==> src/rtl/time_set_ctrl.sv <==
// Front-panel controller: debounces MODE/INC, walks RUN/SET_HOUR/SET_MIN/SET_SEC,
// and drives the field increment pulses with hold-to-repeat and an inactivity timeout.
`timescale 1ns/1ps

module time_set_ctrl #(
  parameter int DEBOUNCE_CYC = 1000000,
  parameter int REPEAT_DLY   = 50000000,
  parameter int REPEAT_PER   = 10000000,
  parameter int TIMEOUT_S    = 10
) (
  input  logic       clk,
  input  logic       rst_n,
  input  logic       btn_mode,
  input  logic       btn_inc,
  input  logic       tick_1hz,
  output logic       enb_cnt,
  output logic [1:0] sel,
  output logic       inc_hour,
  output logic       inc_min,
  output logic       inc_sec,
  output logic       blink
);

  localparam int DB_W   = (DEBOUNCE_CYC > 1) ? $clog2(DEBOUNCE_CYC) : 1;
  localparam int HOLD_W = $clog2(REPEAT_DLY + 1);
  localparam int TO_W   = $clog2(TIMEOUT_S + 1);

  localparam logic [DB_W-1:0]   DB_LAST     = DB_W'(DEBOUNCE_CYC - 1);
  localparam logic [HOLD_W-1:0] HOLD_FIRE   = HOLD_W'(REPEAT_DLY);
  localparam logic [HOLD_W-1:0] HOLD_RELOAD = HOLD_W'(REPEAT_DLY - REPEAT_PER + 1);
  localparam logic [TO_W-1:0]   TO_LAST     = TO_W'(TIMEOUT_S);

  typedef enum logic [1:0] {
    RUN      = 2'd0,
    SET_HOUR = 2'd1,
    SET_MIN  = 2'd2,
    SET_SEC  = 2'd3
  } state_e;

  // Button index 0 is MODE, index 1 is INC.
  logic [1:0]      rawBtn;
  logic [1:0]      sync1_q;
  logic [1:0]      sync2_q;
  logic [1:0]      db_q;
  logic [1:0]      dbPrev_q;
  logic [DB_W-1:0] dbCnt_q [2];

  state_e            state_q;
  state_e            state_d;
  logic              enbCnt_q;
  logic              incHour_q;
  logic              incMin_q;
  logic              incSec_q;
  logic              blink_q;
  logic [HOLD_W-1:0] holdCnt_q;
  logic [TO_W-1:0]   tickCnt_q;

  logic modePress;
  logic incPress;
  logic inSet;
  logic timeoutHit;
  logic stateChange;
  logic incEvent;
  logic repeatFire;
  logic fieldPulse;

  assign rawBtn = {btn_inc, btn_mode};

  always_ff @(posedge clk) begin
    if (!rst_n) begin
      sync1_q  <= '0;
      sync2_q  <= '0;
      db_q     <= '0;
      dbPrev_q <= '0;
      for (int i = 0; i < 2; i++) begin
        dbCnt_q[i] <= '0;
      end
    end else begin
      sync1_q  <= rawBtn;
      sync2_q  <= sync1_q;
      dbPrev_q <= db_q;
      for (int i = 0; i < 2; i++) begin
        if (sync2_q[i] == db_q[i]) begin
          dbCnt_q[i] <= '0;
        end else if (dbCnt_q[i] == DB_LAST) begin
          db_q[i]    <= ~db_q[i];
          dbCnt_q[i] <= '0;
        end else begin
          dbCnt_q[i] <= dbCnt_q[i] + DB_W'(1);
        end
      end
    end
  end

  assign modePress = db_q[0] & ~dbPrev_q[0];
  assign incPress  = db_q[1] & ~dbPrev_q[1];

  assign inSet      = (state_q != RUN);
  assign timeoutHit = inSet && (tickCnt_q == TO_LAST);

  // Timeout takes priority over a coincident MODE press.
  always_comb begin
    state_d = state_q;
    if (timeoutHit) begin
      state_d = RUN;
    end else if (modePress) begin
      state_d = state_e'(state_q + 2'd1);
    end
  end

  assign stateChange = (state_d != state_q);
  assign incEvent    = inSet && !stateChange && incPress;
  assign repeatFire  = inSet && !stateChange && db_q[1] && (holdCnt_q == HOLD_FIRE);
  assign fieldPulse  = incEvent || repeatFire;

  always_ff @(posedge clk) begin
    if (!rst_n) begin
      state_q   <= RUN;
      enbCnt_q  <= 1'b1;
      incHour_q <= 1'b0;
      incMin_q  <= 1'b0;
      incSec_q  <= 1'b0;
      blink_q   <= 1'b0;
      holdCnt_q <= '0;
      tickCnt_q <= '0;
    end else begin
      state_q   <= state_d;
      enbCnt_q  <= (state_d == RUN);
      incHour_q <= fieldPulse && (state_q == SET_HOUR);
      incMin_q  <= fieldPulse && (state_q == SET_MIN);
      incSec_q  <= fieldPulse && (state_q == SET_SEC);

      // Zero means no hold in progress; after each repeat the counter is
      // rewound so the next one lands REPEAT_PER cycles later.
      if (stateChange || !inSet || !db_q[1]) begin
        holdCnt_q <= '0;
      end else if (incEvent) begin
        holdCnt_q <= HOLD_W'(1);
      end else if (repeatFire) begin
        holdCnt_q <= HOLD_RELOAD;
      end else if (holdCnt_q != '0) begin
        holdCnt_q <= holdCnt_q + HOLD_W'(1);
      end

      if (stateChange || !inSet || modePress || incPress || repeatFire) begin
        tickCnt_q <= '0;
      end else if (tick_1hz) begin
        tickCnt_q <= tickCnt_q + TO_W'(1);
      end

      if (stateChange || !inSet) begin
        blink_q <= 1'b0;
      end else if (tick_1hz) begin
        blink_q <= ~blink_q;
      end
    end
  end

  assign sel      = state_q;
  assign enb_cnt  = enbCnt_q;
  assign inc_hour = incHour_q;
  assign inc_min  = incMin_q;
  assign inc_sec  = incSec_q;
  assign blink    = blink_q;

endmodule

==> config.mk <==
export PLATFORM = asap7
export DESIGN_NAME = time_set_ctrl
export DESIGN_NICKNAME = d
export VERILOG_FILES = /design/src/rtl/time_set_ctrl.sv
export SDC_FILE = /design/constraint.sdc
export NUM_CORES = 1
export LEC_CHECK = 0
export CAP_MARGIN = 10
export CORE_ASPECT_RATIO = 1.5
export CORE_MARGIN = 1.5
export CORE_UTILIZATION = 65
export CORNER = TC
export CTS_BUF_LIST = BUFx4_ASAP7_75t_R BUFx8_ASAP7_75t_R
export DETAILED_ROUTE_END_ITERATION = 6
export DONT_BUFFER_PORTS = 1
export MAX_ROUTING_LAYER = M5
export PLACE_DENSITY = 0.94
export SKIP_LAST_GASP = 1
export SLEW_MARGIN = 15
export SYNTH_ARGS = -nofsm -noshare
export SYNTH_HDL_FRONTEND = slang
export SYNTH_SLANG_ARGS = --single-unit
==> constraint.sdc <==
# times in ps, capacitances in fF
create_clock -name clk -period 960 [get_ports clk]
set_input_delay 192 -clock clk [delete_from_list [all_inputs] [get_ports clk]]
set_output_delay 192 -clock clk [all_outputs]
set_load 2 [all_outputs]
==> reports/metrics.yaml, run 1 <==
worst_setup_path:
  rr_startpoint: "dbCnt_q[0][0]"
  critPathMaxFanout: 5
  max_stage_delay_ps: 70
  critical_path_class: "register to output pin"
  cp_cell_sequence: "INVx1"
  r2r_setup_slack_ps: 615
  endpoint_kind: "output pin"
  r2r_cells: 5
  reg2reg_to: "dbCnt_q[0][17]"
  crit_slowest_cell: "DFFHQNx1"
  arrival_ps: 170
  crit_required_ps: 768
  critPathBufInv: 1
  critPathLaunchType: "register"
  critical_path.top_delay_family: "flip-flops"
placed_design:
  port_buffers: 0
  place_congestion: 0.627
  dp_cells: 462
  place_hpwl_um: 559
cts:
  cts_root_buf: "BUFx4"
  cts_inserted_buffers: 9
  cts_hold_buf: 0
  ctsResizeCount: 0
  htree_levels: 3
  cts_tree: "built"
  clockBufferDepth: 2
  cts.clk_slew.worst_paths_ps: 27
  cts_sinks: 85
  cts_setup_buffers: 0
  clk_latency_ps: 65
cells_and_area:
  postLayoutCoreUtil: 0.715
  fill_cells: 359
  fin_nets: 398
  layout_common_cells: "DFFHQNx1, AND3x1, NAND2x1"
  layout-drive-gt1-share: 0.219
  finalNonFillerCells: 478
  mostFrequentLayoutCell: "DFFHQNx1"
  n_antenna_cell: 0
  area_growth_syn_to_layout_pct: 5.81
power_and_ir_drop:
  pwr-share-clk: 0.352
  power_switching_w: 0.0000372
  ir_drop_v: 0.00103
  p_per_area_nw_per_um2: 2860
  power_leakage_nw: 50.5
  p_seq_frac: 0.639
  p_sw_frac: 0.227
  pwr-share-comb: 0.009
  internal-power_w: 0.000126
yosys:
  yosys.cell_types.count: 26
  syn_area_um2: 54.0
  postSynthCellCount: 391
  synth.avg_cell_area_um2: 0.138
  synth_nets: 396
  ys_seq_area_frac: 0.459
  ys_seq_elements: 85
  yosys_warnings: 1
floorplan:
  num_rows: 40
  chipWidth_um: 10.4
  coreArea_um2: 79.9
  dieHeight_um: 14.2
  start_util: 0.676
  io-pin-count: 12
  die_area_um2: 148
flow_run:
  drv_cap: 0
global_route:
  grt_pass1_wl_um: 1320
  grt_pass1_vias: 3201
  grt_overflow: 0
  grt_max_degree: 20
  grt_usage: 0.0871
sta:
  tightest_slew_ps: 133
  period_share: 0.377
  fin_setup_tns_ps: 0
  finalCriticalPeriod_ps: 362
  setup_viol_count_final: 0
  finalHoldViolations: 0
  whs_ps: 43.4
  rsz0062_at_grt: "no"
  clock.fmax_mhz: 2760
  worst_clock_skew_ps: 4.67
  relSlewSlack: 0.584
  drv_slew: 0
worst_hold_path:
  min_from: "sync1_q[0]"
  hold_depth: 1
  min_path_type: "register to register"
  holdPathEnd: "sync2_q[0]"
route:
  drtPass1Iterations: 4
  vias_per_cell: 6.98
  routedWlPerCell_um: 1.60
  antenna_left: 0
  drtIter0Drc: 94
  routed_wl_um: 764
  vias: 3338
  drcViolationCount: 0
status:
  outcome: "finished clean"
-- metrics by stage --
stage               area (µm²)  setup WS [ps]  power [W]
floorplan                 54.0            635   0.000111
global placement          55.6            619   0.000111
detailed placement        55.6            613   0.000111
CTS                       57.1            596   0.000164
global route              57.1            587   0.000167
finish                    57.1            598   0.000164
-- state kept, by name, summed over array words and instances, names as in the netlist, 2 cells and up --
register,cells
holdCnt_q,26
sync1_q,2
dbCnt_q,40
db_q,2
dbPrev_q,2
sync2_q,2
tickCnt_q,4
sel,2
-- layer usage --
layer	track usage	vias up	wire length (µm)
M3	0.147	138	418
M4	0.0222	23	49
M2	0.131	1804	278
M1	-	1373	-
M7	-	-	0
M6	-	0	0
M5	0.0227	0	18
-- area by class of cell --
type / count / area (µm²) / share of cell area
multi-input cells: 268 / 27.2 / 0.477
flip-flops and latches: 85 / 24.8 / 0.434
clock inverters: 6 / 0.467 / 0.00817
clock buffers: 10 / 1.02 / 0.0179
well taps: 80 / 2.33 / 0.0408
inverters: 29 / 1.27 / 0.0222
-- power by group through the flow --
| stage | sequential, W | combinational (W) | clock, W |
|---|---|---|---|
| detailed placement | 0.000109 | 0.00000145 | 0 |
| floorplan | 0.000109 | 0.00000166 | 0 |
| global placement | 0.000109 | 0.00000143 | 0 |
| finish | 0.000105 | 0.00000146 | 0.0000575 |
| global route | 0.000105 | 0.00000153 | 0.0000609 |
| CTS | 0.000105 | 0.00000146 | 0.0000580 |
-- cells by family (layout without fill, tap and decap cells) --
logic type      Yosys count  in the layout  synth area share
compound gates           30             30            0.0659
xor+xnor                 22             22            0.0654
buf+inv                  38             45            0.0362
flops                    85             85             0.459
simple gates            216            216             0.373
-- Yosys cell counts --
library cell / instances / share of area
AND2x2: 22 / 0.036
AND2x4: 1 / 0.0027
AND3x1: 49 / 0.079
AND3x2: 1 / 0.0019
AND4x1: 14 / 0.026
AND5x1: 3 / 0.0065
AO21x1: 4 / 0.0065
AO31x2: 1 / 0.0043
AOI21x1: 1 / 0.0022
BUFx2: 7 / 0.0095
BUFx3: 2 / 0.0032
DFFHQNx1: 85 / 0.46
INVx1: 29 / 0.024
NAND2x1: 46 / 0.075
NOR2x1: 5 / 0.0081
NOR3x1: 4 / 0.012
OA211x2: 8 / 0.017
OA21x2: 3 / 0.0057
OA31x2: 1 / 0.0041
OAI21x1: 12 / 0.026
OR2x2: 12 / 0.019
OR3x1: 30 / 0.049
OR4x1: 17 / 0.032
OR5x1: 12 / 0.026
XNOR2x2: 6 / 0.018
XOR2x2: 16 / 0.048
-- worst max-delay path by stage --
stage	startpoint	to	slack (ps)	cells after the start
2_1_floorplan	rst_n	dbCnt_q[0][18]	635	4
3_3_place_gp	dbCnt_q[0][0]	dbCnt_q[0][17]	619	5
3_5_place_dp	dbCnt_q[0][0]	dbCnt_q[0][17]	613	5
4_1_cts	sel[0]	sel[0]	596	1
5_1_grt	sel[0]	sel[0]	587	1
6_report	sel[0]	sel[0]	598	1
No activity file was read; power rests on OpenSTA's default activity.
==> run 2, diff against run 1 <==
--- a/config.mk
+++ b/config.mk
@@ -8,13 +8,13 @@
 export CAP_MARGIN = 10
 export CORE_ASPECT_RATIO = 1.5
 export CORE_MARGIN = 1.5
-export CORE_UTILIZATION = 65
+export CORE_UTILIZATION = 58
 export CORNER = TC
 export CTS_BUF_LIST = BUFx4_ASAP7_75t_R BUFx8_ASAP7_75t_R
 export DETAILED_ROUTE_END_ITERATION = 6
 export DONT_BUFFER_PORTS = 1
 export MAX_ROUTING_LAYER = M5
-export PLACE_DENSITY = 0.94
+export PLACE_DENSITY = 0.89
 export SKIP_LAST_GASP = 1
 export SLEW_MARGIN = 15
 export SYNTH_ARGS = -nofsm -noshare
==> constraint.sdc (replaced) <==
# times in ps, capacitances in fF
create_clock -name clk -period 300 [get_ports clk]
set_input_delay 60 -clock clk [delete_from_list [all_inputs] [get_ports clk]]
set_output_delay 60 -clock clk [all_outputs]
set_load 2 [all_outputs]
==> run 2 against run 1 <==
Compared with the run above:
- via count rose by 7.7%
- utilization fell by 3.0 points
- power rose to 3.3 times the previous value
- routed wire length rose by 17%
- die area rose by 9.0%
- critical path type is now register to register
- largest cell class unchanged
- highest routed layer unchanged
==> reports/metrics.yaml, run 2 (synthesis gave the netlist of run 1 again) <==
power_and_ir_drop:
  ir_drop_v: 0.00298  # +190%
  total_power_w: 0.000533  # +230%
  p_per_area_nw_per_um2: 8570  # +200%
  power_leakage_nw: 61.7  # +22%
placed_design:
  place_congestion: 0.619  # -1.3%
  dpl-instance-area_um2: 59.7  # +7.3%
  place_hpwl_um: 654  # +17%
  port_buffers: 0  # unchanged
cts:
  cts_root_buf: "BUFx4"
  cts_sinks: 85  # unchanged
  clockBufferDepth: 2  # unchanged
  clk_latency_ps: 65  # about the same
  cts_tree: "built"
  cts.clk_slew.worst_paths_ps: 27  # about the same
  cts_inserted_buffers: 9  # unchanged
  htree_levels: 3  # unchanged
global_route:
  grt_max_degree: 20  # unchanged
  grt_overflow: 0  # unchanged
  grt_pass1_wl_um: 1520  # +15%
  grt_usage: 0.0925  # +0.00537
  grt_pass1_vias: 3558  # +11%
worst_setup_path:
  arrival_ps: 352  # +181 ps
  endpoint_kind: "register"
  cp_cell_sequence: "OR5x1 > OR5x1 > BUFx6f > OR5x1 > XOR2x2 > AND2x4"
  critical_path_class: "register to register"
  critPathBufInv: 1  # unchanged
  critPathMaxFanout: 5  # unchanged
  critPathLaunchType: "register"
  max_stage_delay_ps: 57  # -13 ps
  critical_path.most_common_cell: "OR5x1"
  crit_required_ps: 355  # -413 ps
  crit_slowest_cell: "DFFHQNx1"
  critical_path.top_delay_family: "simple AND/OR/NAND/NOR gates"
floorplan:
  coreArea_um2: 90.9  # +14%
  num_rows: 43  # +7.5%
  start_util: 0.594  # -0.0818
  io-pin-count: 12  # unchanged
  chipWidth_um: 10.9  # +4.2%
  dieHeight_um: 14.8  # +4.6%
  die_area_um2: 161  # +9.0%
sta:
  relSlewSlack: 0.763  # +0.179
  period_share: 0.991
  finalHoldViolations: 0  # unchanged
  drv_slew: 0  # unchanged
  setup_viol_count_final: 0  # unchanged
  finalCriticalPeriod_ps: 297
  rsz0062_at_grt: "yes"
  worst_clock_skew_ps: 4.74  # +0.0763 ps
  tightest_slew_ps: 75.9  # -57.4 ps
  clock.fmax_mhz: 3360
cells_and_area:
  layout-drive-gt1-share: 0.319  # +0.100
  fin_area_um2: 62.3  # +9.0%
  n_antenna_cell: 0  # unchanged
  fin_nets: 452  # +14%
  largest_register: "dbCnt_q"
  multi_input_area_um2: 27.4  # +0.59%
  fill_cells: 423  # +18%
  area_growth_syn_to_layout_pct: 15.3
  largest_register_ffs: 40  # unchanged
  regArea_um2: 24.8  # unchanged
  largestRegisters: "dbCnt_q x40, holdCnt_q x26, tickCnt_q x4"
  layout_common_cells: "DFFHQNx1, BUFx3, AND3x1"
  mostFrequentLayoutCell: "DFFHQNx1"
route:
  drtIter0Drc: 104  # +11%
  drcViolationCount: 0  # unchanged
  antenna_left: 0  # unchanged
  vias: 3595  # +7.7%
  drtPass1Iterations: 4  # unchanged
  vias_per_cell: 6.68  # -4.3%
  routedWlPerCell_um: 1.66  # +3.6%
  routed_wl_um: 891  # +17%
status:
  outcome: "finished clean"
worst_hold_path:
  min_path_type: "primary input to register"
flow_run:
  drv_cap: 0  # unchanged
==> run 2: timing repair <==
item,4_1_cts,5_1_grt
setup buffers,4,3
pin swaps,2,2
cloned,0,0
hold buffers,3,0
resized for setup,1,2
endpoints found under the setup margin,2,6
hold endpoints to repair,11,0
==> run 2: worst paths after layout <==
check / start / to / slack [ps] / cells past startpoint
worst min register to register: sync1_q[1] / sync2_q[1] / 48 / 1
worst min-delay path: tick_1hz / tickCnt_q[0] / 9 / 2
worst max-delay path: dbCnt_q[0][4] / dbCnt_q[0][17] / 3 / 6
worst max register to register: dbCnt_q[0][4] / dbCnt_q[0][17] / 3 / 6
==> run 2: final cells by class <==
| cell class | count | share of cell area |
|---|---|---|
| Multi-Input combinational cell | 268 | 0.440 |
| Clock inverter | 5 | 0.00703 |
| Timing Repair Buffer | 54 | 0.0761 |
| Clock buffer | 11 | 0.0180 |
| Sequential cell | 85 | 0.398 |
| Tap cell | 86 | 0.0403 |
| Inverter | 29 | 0.0204 |
==> run 2: stage by stage <==
| stage | cells | util | setup slack, ps | TNS, ps | hold WS [ps] |
|---|---|---|---|---|---|
| floorplan | 391 | - | -20.5 | -93.5 | 48.3 |
| global placement | 512 | 0.657 | 4.32 | 0 | 48.4 |
| detailed placement | 512 | 0.657 | -0.691 | -1.13 | 48.6 |
| CTS | 535 | 0.680 | 0.0368 | 0 | 7.47 |
| global route | 538 | 0.685 | -2.40 | -4.27 | 4.80 |
| finish | 538 | 0.685 | 2.82 | 0 | 9.05 |
==> run 2: report_power, final <==
| group | internal (W) | switching, W |
|---|---|---|
| logic | 0.00000355 | 0.00000361 |
| clock network | 0.0000743 | 0.000118 |
| registers | 0.000334 | 0.000000542 |
| total | 0.000412 | 0.000122 |
==> run 2: per-layer routing <==
layer	track usage	wire, µm	vias up
M1	-	-	1480
M2	0.128	318	1956
M3	0.168	505	137
M4	0.0197	45	22
M5	0.0256	22	0
M6	-	0	0
M7	-	0	-
==> run 3, diff against run 2 <==
--- a/config.mk
+++ b/config.mk
@@ -6,15 +6,17 @@
 export NUM_CORES = 1
 export LEC_CHECK = 0
 export CAP_MARGIN = 10
+export CELL_PAD_IN_SITES_DETAIL_PLACEMENT = 0
+export CELL_PAD_IN_SITES_GLOBAL_PLACEMENT = 1
 export CORE_ASPECT_RATIO = 1.5
 export CORE_MARGIN = 1.5
-export CORE_UTILIZATION = 58
+export CORE_UTILIZATION = 48
 export CORNER = TC
 export CTS_BUF_LIST = BUFx4_ASAP7_75t_R BUFx8_ASAP7_75t_R
 export DETAILED_ROUTE_END_ITERATION = 6
 export DONT_BUFFER_PORTS = 1
 export MAX_ROUTING_LAYER = M5
-export PLACE_DENSITY = 0.89
+export PLACE_DENSITY = 0.9
 export SKIP_LAST_GASP = 1
 export SLEW_MARGIN = 15
 export SYNTH_ARGS = -nofsm -noshare
==> run 3 against run 2 <==
Compared with the run above:
- critical endpoint is now dbCnt_q[1][14]
- largest power group unchanged
- non-clock buffer count is 7 lower
- final cell count decreased by 0.19%
- routed wire length is 6.6% lower
- first-iteration DRC count increased by 3.8%
- die area is 16% higher
==> reports/metrics.yaml, run 3 (synthesis gave the netlist of run 1 again) <==
sta:
  clock.fmax_mhz: 3430  # +2.0%
  period_share: 0.971  # -0.0194
  worst_clock_skew_ps: 4.56  # -0.182 ps
  tightest_slew_ps: 78.5  # +2.65 ps
  setup_viol_count_final: 0  # unchanged
  finalCriticalPeriod_ps: 291  # -5.82 ps
  relSlewSlack: 0.755  # -0.00828
  finalHoldViolations: 0  # unchanged
  drv_slew: 0  # unchanged
  rsz0062_at_grt: "no"
route:
  routedWlPerCell_um: 1.55  # -6.4%
  vias: 3514  # -2.3%
  antenna_left: 0  # unchanged
  drtPass1Iterations: 4  # unchanged
  drcViolationCount: 0  # unchanged
  routed-wl-m3_um: 462  # -8.5%
  drtIter0Drc: 108  # +3.8%
  wl_m2_um: 309  # -2.8%
  vias_per_cell: 6.54  # -2.1%
  dr_wl_m4_um: 35  # -22%
  routed_wl_um: 832  # -6.6%
floorplan:
  coreArea_um2: 110  # +21%
  dieHeight_um: 16.0  # +7.9%
  io-pin-count: 12  # unchanged
  chipWidth_um: 11.7  # +7.2%
  start_util: 0.492  # -0.101
  num_rows: 47  # +9.3%
  die_area_um2: 186  # +16%
cts:
  clockBufferDepth: 2  # unchanged
  cts_tree: "built"
  cts.clk_slew.worst_paths_ps: 24  # -3 ps
  cts_root_buf: "BUFx4"
  clk_latency_ps: 64  # about the same
  htree_levels: 3  # unchanged
  cts_sinks: 85  # unchanged
  cts_inserted_buffers: 9  # unchanged
power_and_ir_drop:
  pwr-share-clk: 0.351  # -0.009
  p_seq_frac: 0.636  # +0.009
  p_per_area_nw_per_um2: 8530  # -0.37%
  p_sw_frac: 0.208  # -0.0199
  power_leakage_nw: 60.1  # -2.7%
  ir_drop_v: 0.00228  # -23%
  power_switching_w: 0.000110  # -10%
  pwr-share-comb: 0.013  # about the same
  total_power_w: 0.000526  # -1.4%
  internal-power_w: 0.000416  # +1.1%
global_route:
  grt_max_degree: 20  # unchanged
  m3_usage: 0.127  # -0.0414
  grt_pass1_vias: 3420  # -3.9%
  grt_overflow: 0  # unchanged
  grt_pass1_wl_um: 1420  # -6.3%
  gr-usage-m4: 0.0167  # -0.00304
  grt_usage: 0.0735  # -0.0190
  grt_busiest_layer: "M3"
  m2_usage: 0.106  # -0.0225
cells_and_area:
  layout-drive-gt1-share: 0.302  # -0.0161
  mostFrequentLayoutCell: "DFFHQNx1"
  fin_nets: 445  # -1.5%
  regArea_um2: 24.8  # unchanged
  n_antenna_cell: 0  # unchanged
  area_growth_syn_to_layout_pct: 14.2
  multi_input_area_um2: 27.3  # -0.48%
  largest_register: "dbCnt_q"
  layout_common_cells: "DFFHQNx1, AND3x1, NAND2x1"
  postLayoutCoreUtil: 0.562  # -0.123
  largestRegisters: "dbCnt_q x40, holdCnt_q x26, tickCnt_q x4"
  largest_register_ffs: 40  # unchanged
  fill_cells: 557  # +32%
worst_hold_path:
  min_path_type: "primary input to register"
  hold_depth: 2  # unchanged
  min_from: "tick_1hz"
worst_setup_path:
  critPathLaunchType: "register"
  critPathMaxFanout: 8  # +3
  crit_end: "dbCnt_q[1][14]"
  rr_startpoint: "dbCnt_q[1][3]"
  critical_path_class: "register to register"
  crit_start: "dbCnt_q[1][3]"
  crit_required_ps: 354  # about the same
  r2r_setup_slack_ps: 9  # +6 ps
  endpoint_kind: "register"
  arrival_ps: 345  # -7 ps
  r2r_cells: 5  # -1
  reg2reg_to: "dbCnt_q[1][14]"
status:
  outcome: "finished clean"
placed_design:
  port_buffers: 0  # unchanged
  place_hpwl_um: 615  # -5.9%
  place_congestion: 0.582  # -5.9%
flow_run:
  drv_cap: 0  # unchanged
==> run 3: cell count changes in the layout (fill, tap and decap cells not counted), sizes merged <==
cell,before,now
BUF,65,59
INV,34,31
==> run 3: layout make-up <==
| cell class | count | share of cell area |
|---|---|---|
| flip-flops and latches | 85 | 0.402 |
| repair buffers | 47 | 0.0670 |
| well taps | 94 | 0.0445 |
| clock inverters | 2 | 0.00213 |
| inverters | 29 | 0.0206 |
| multi-input cells | 268 | 0.442 |
| clock buffers | 12 | 0.0211 |
==> run 3: timing repair <==
action,in CTS,in global routing
hold buffers,3,0
endpoints found under the hold margin,11,0
setup endpoints to repair,0,13
setup buffers,0,2
gates resized for setup,0,2
==> run 3: how the worst min path moves through the flow <==
stage	endpoint
after floorplan	sync2_q[0]
after global placement	sync2_q[1]
after detailed placement	sync2_q[1]
after CTS	tickCnt_q[0]
after global routing	tickCnt_q[0]
final	tickCnt_q[0]
==> run 3: critical path, stage by stage, from the launching register on <==
cell      delay (ps)
DFFHQNx1          56
OR5x1             52
OR5x2             71
OR4x1             47
XOR2x2            37
AND2x2            19
==> run 3: power groups by stage <==
stage / Clock (W) / Sequential (W) / Combinational, W
floorplan: 0 / 0.000349 / 0.00000523
global placement: 0 / 0.000349 / 0.00000544
detailed placement: 0 / 0.000349 / 0.00000551
CTS: 0.000187 / 0.000334 / 0.00000678
global route: 0.000196 / 0.000334 / 0.00000711
finish: 0.000185 / 0.000334 / 0.00000674
==> run 3: routing by layer <==
layer	part of all wire	vias to the layer above
M3	0.56	99
M4	0.042	22
M1	-	1465
M6	0	0
M2	0.37	1928
M5	0.030	0
M7	0	-
==> run 3: through the flow <==
step | worst slack (ps) | instances | TNS, ps | cell area, µm² | hold WS, ps
6_report | 8.64 | 537 | 0 | 61.6 | 10.9
5_1_grt | 1.84 | 537 | 0 | 61.6 | 6.84
4_1_cts | 3.86 | 535 | 0 | 61.4 | 8.72
3_5_place_dp | 3.91 | 518 | 0 | 59.7 | 49.8
3_3_place_gp | 8.10 | 518 | 0 | 59.7 | 48.5
2_1_floorplan | -20.5 | 391 | -93.5 | 54.0 | 48.3
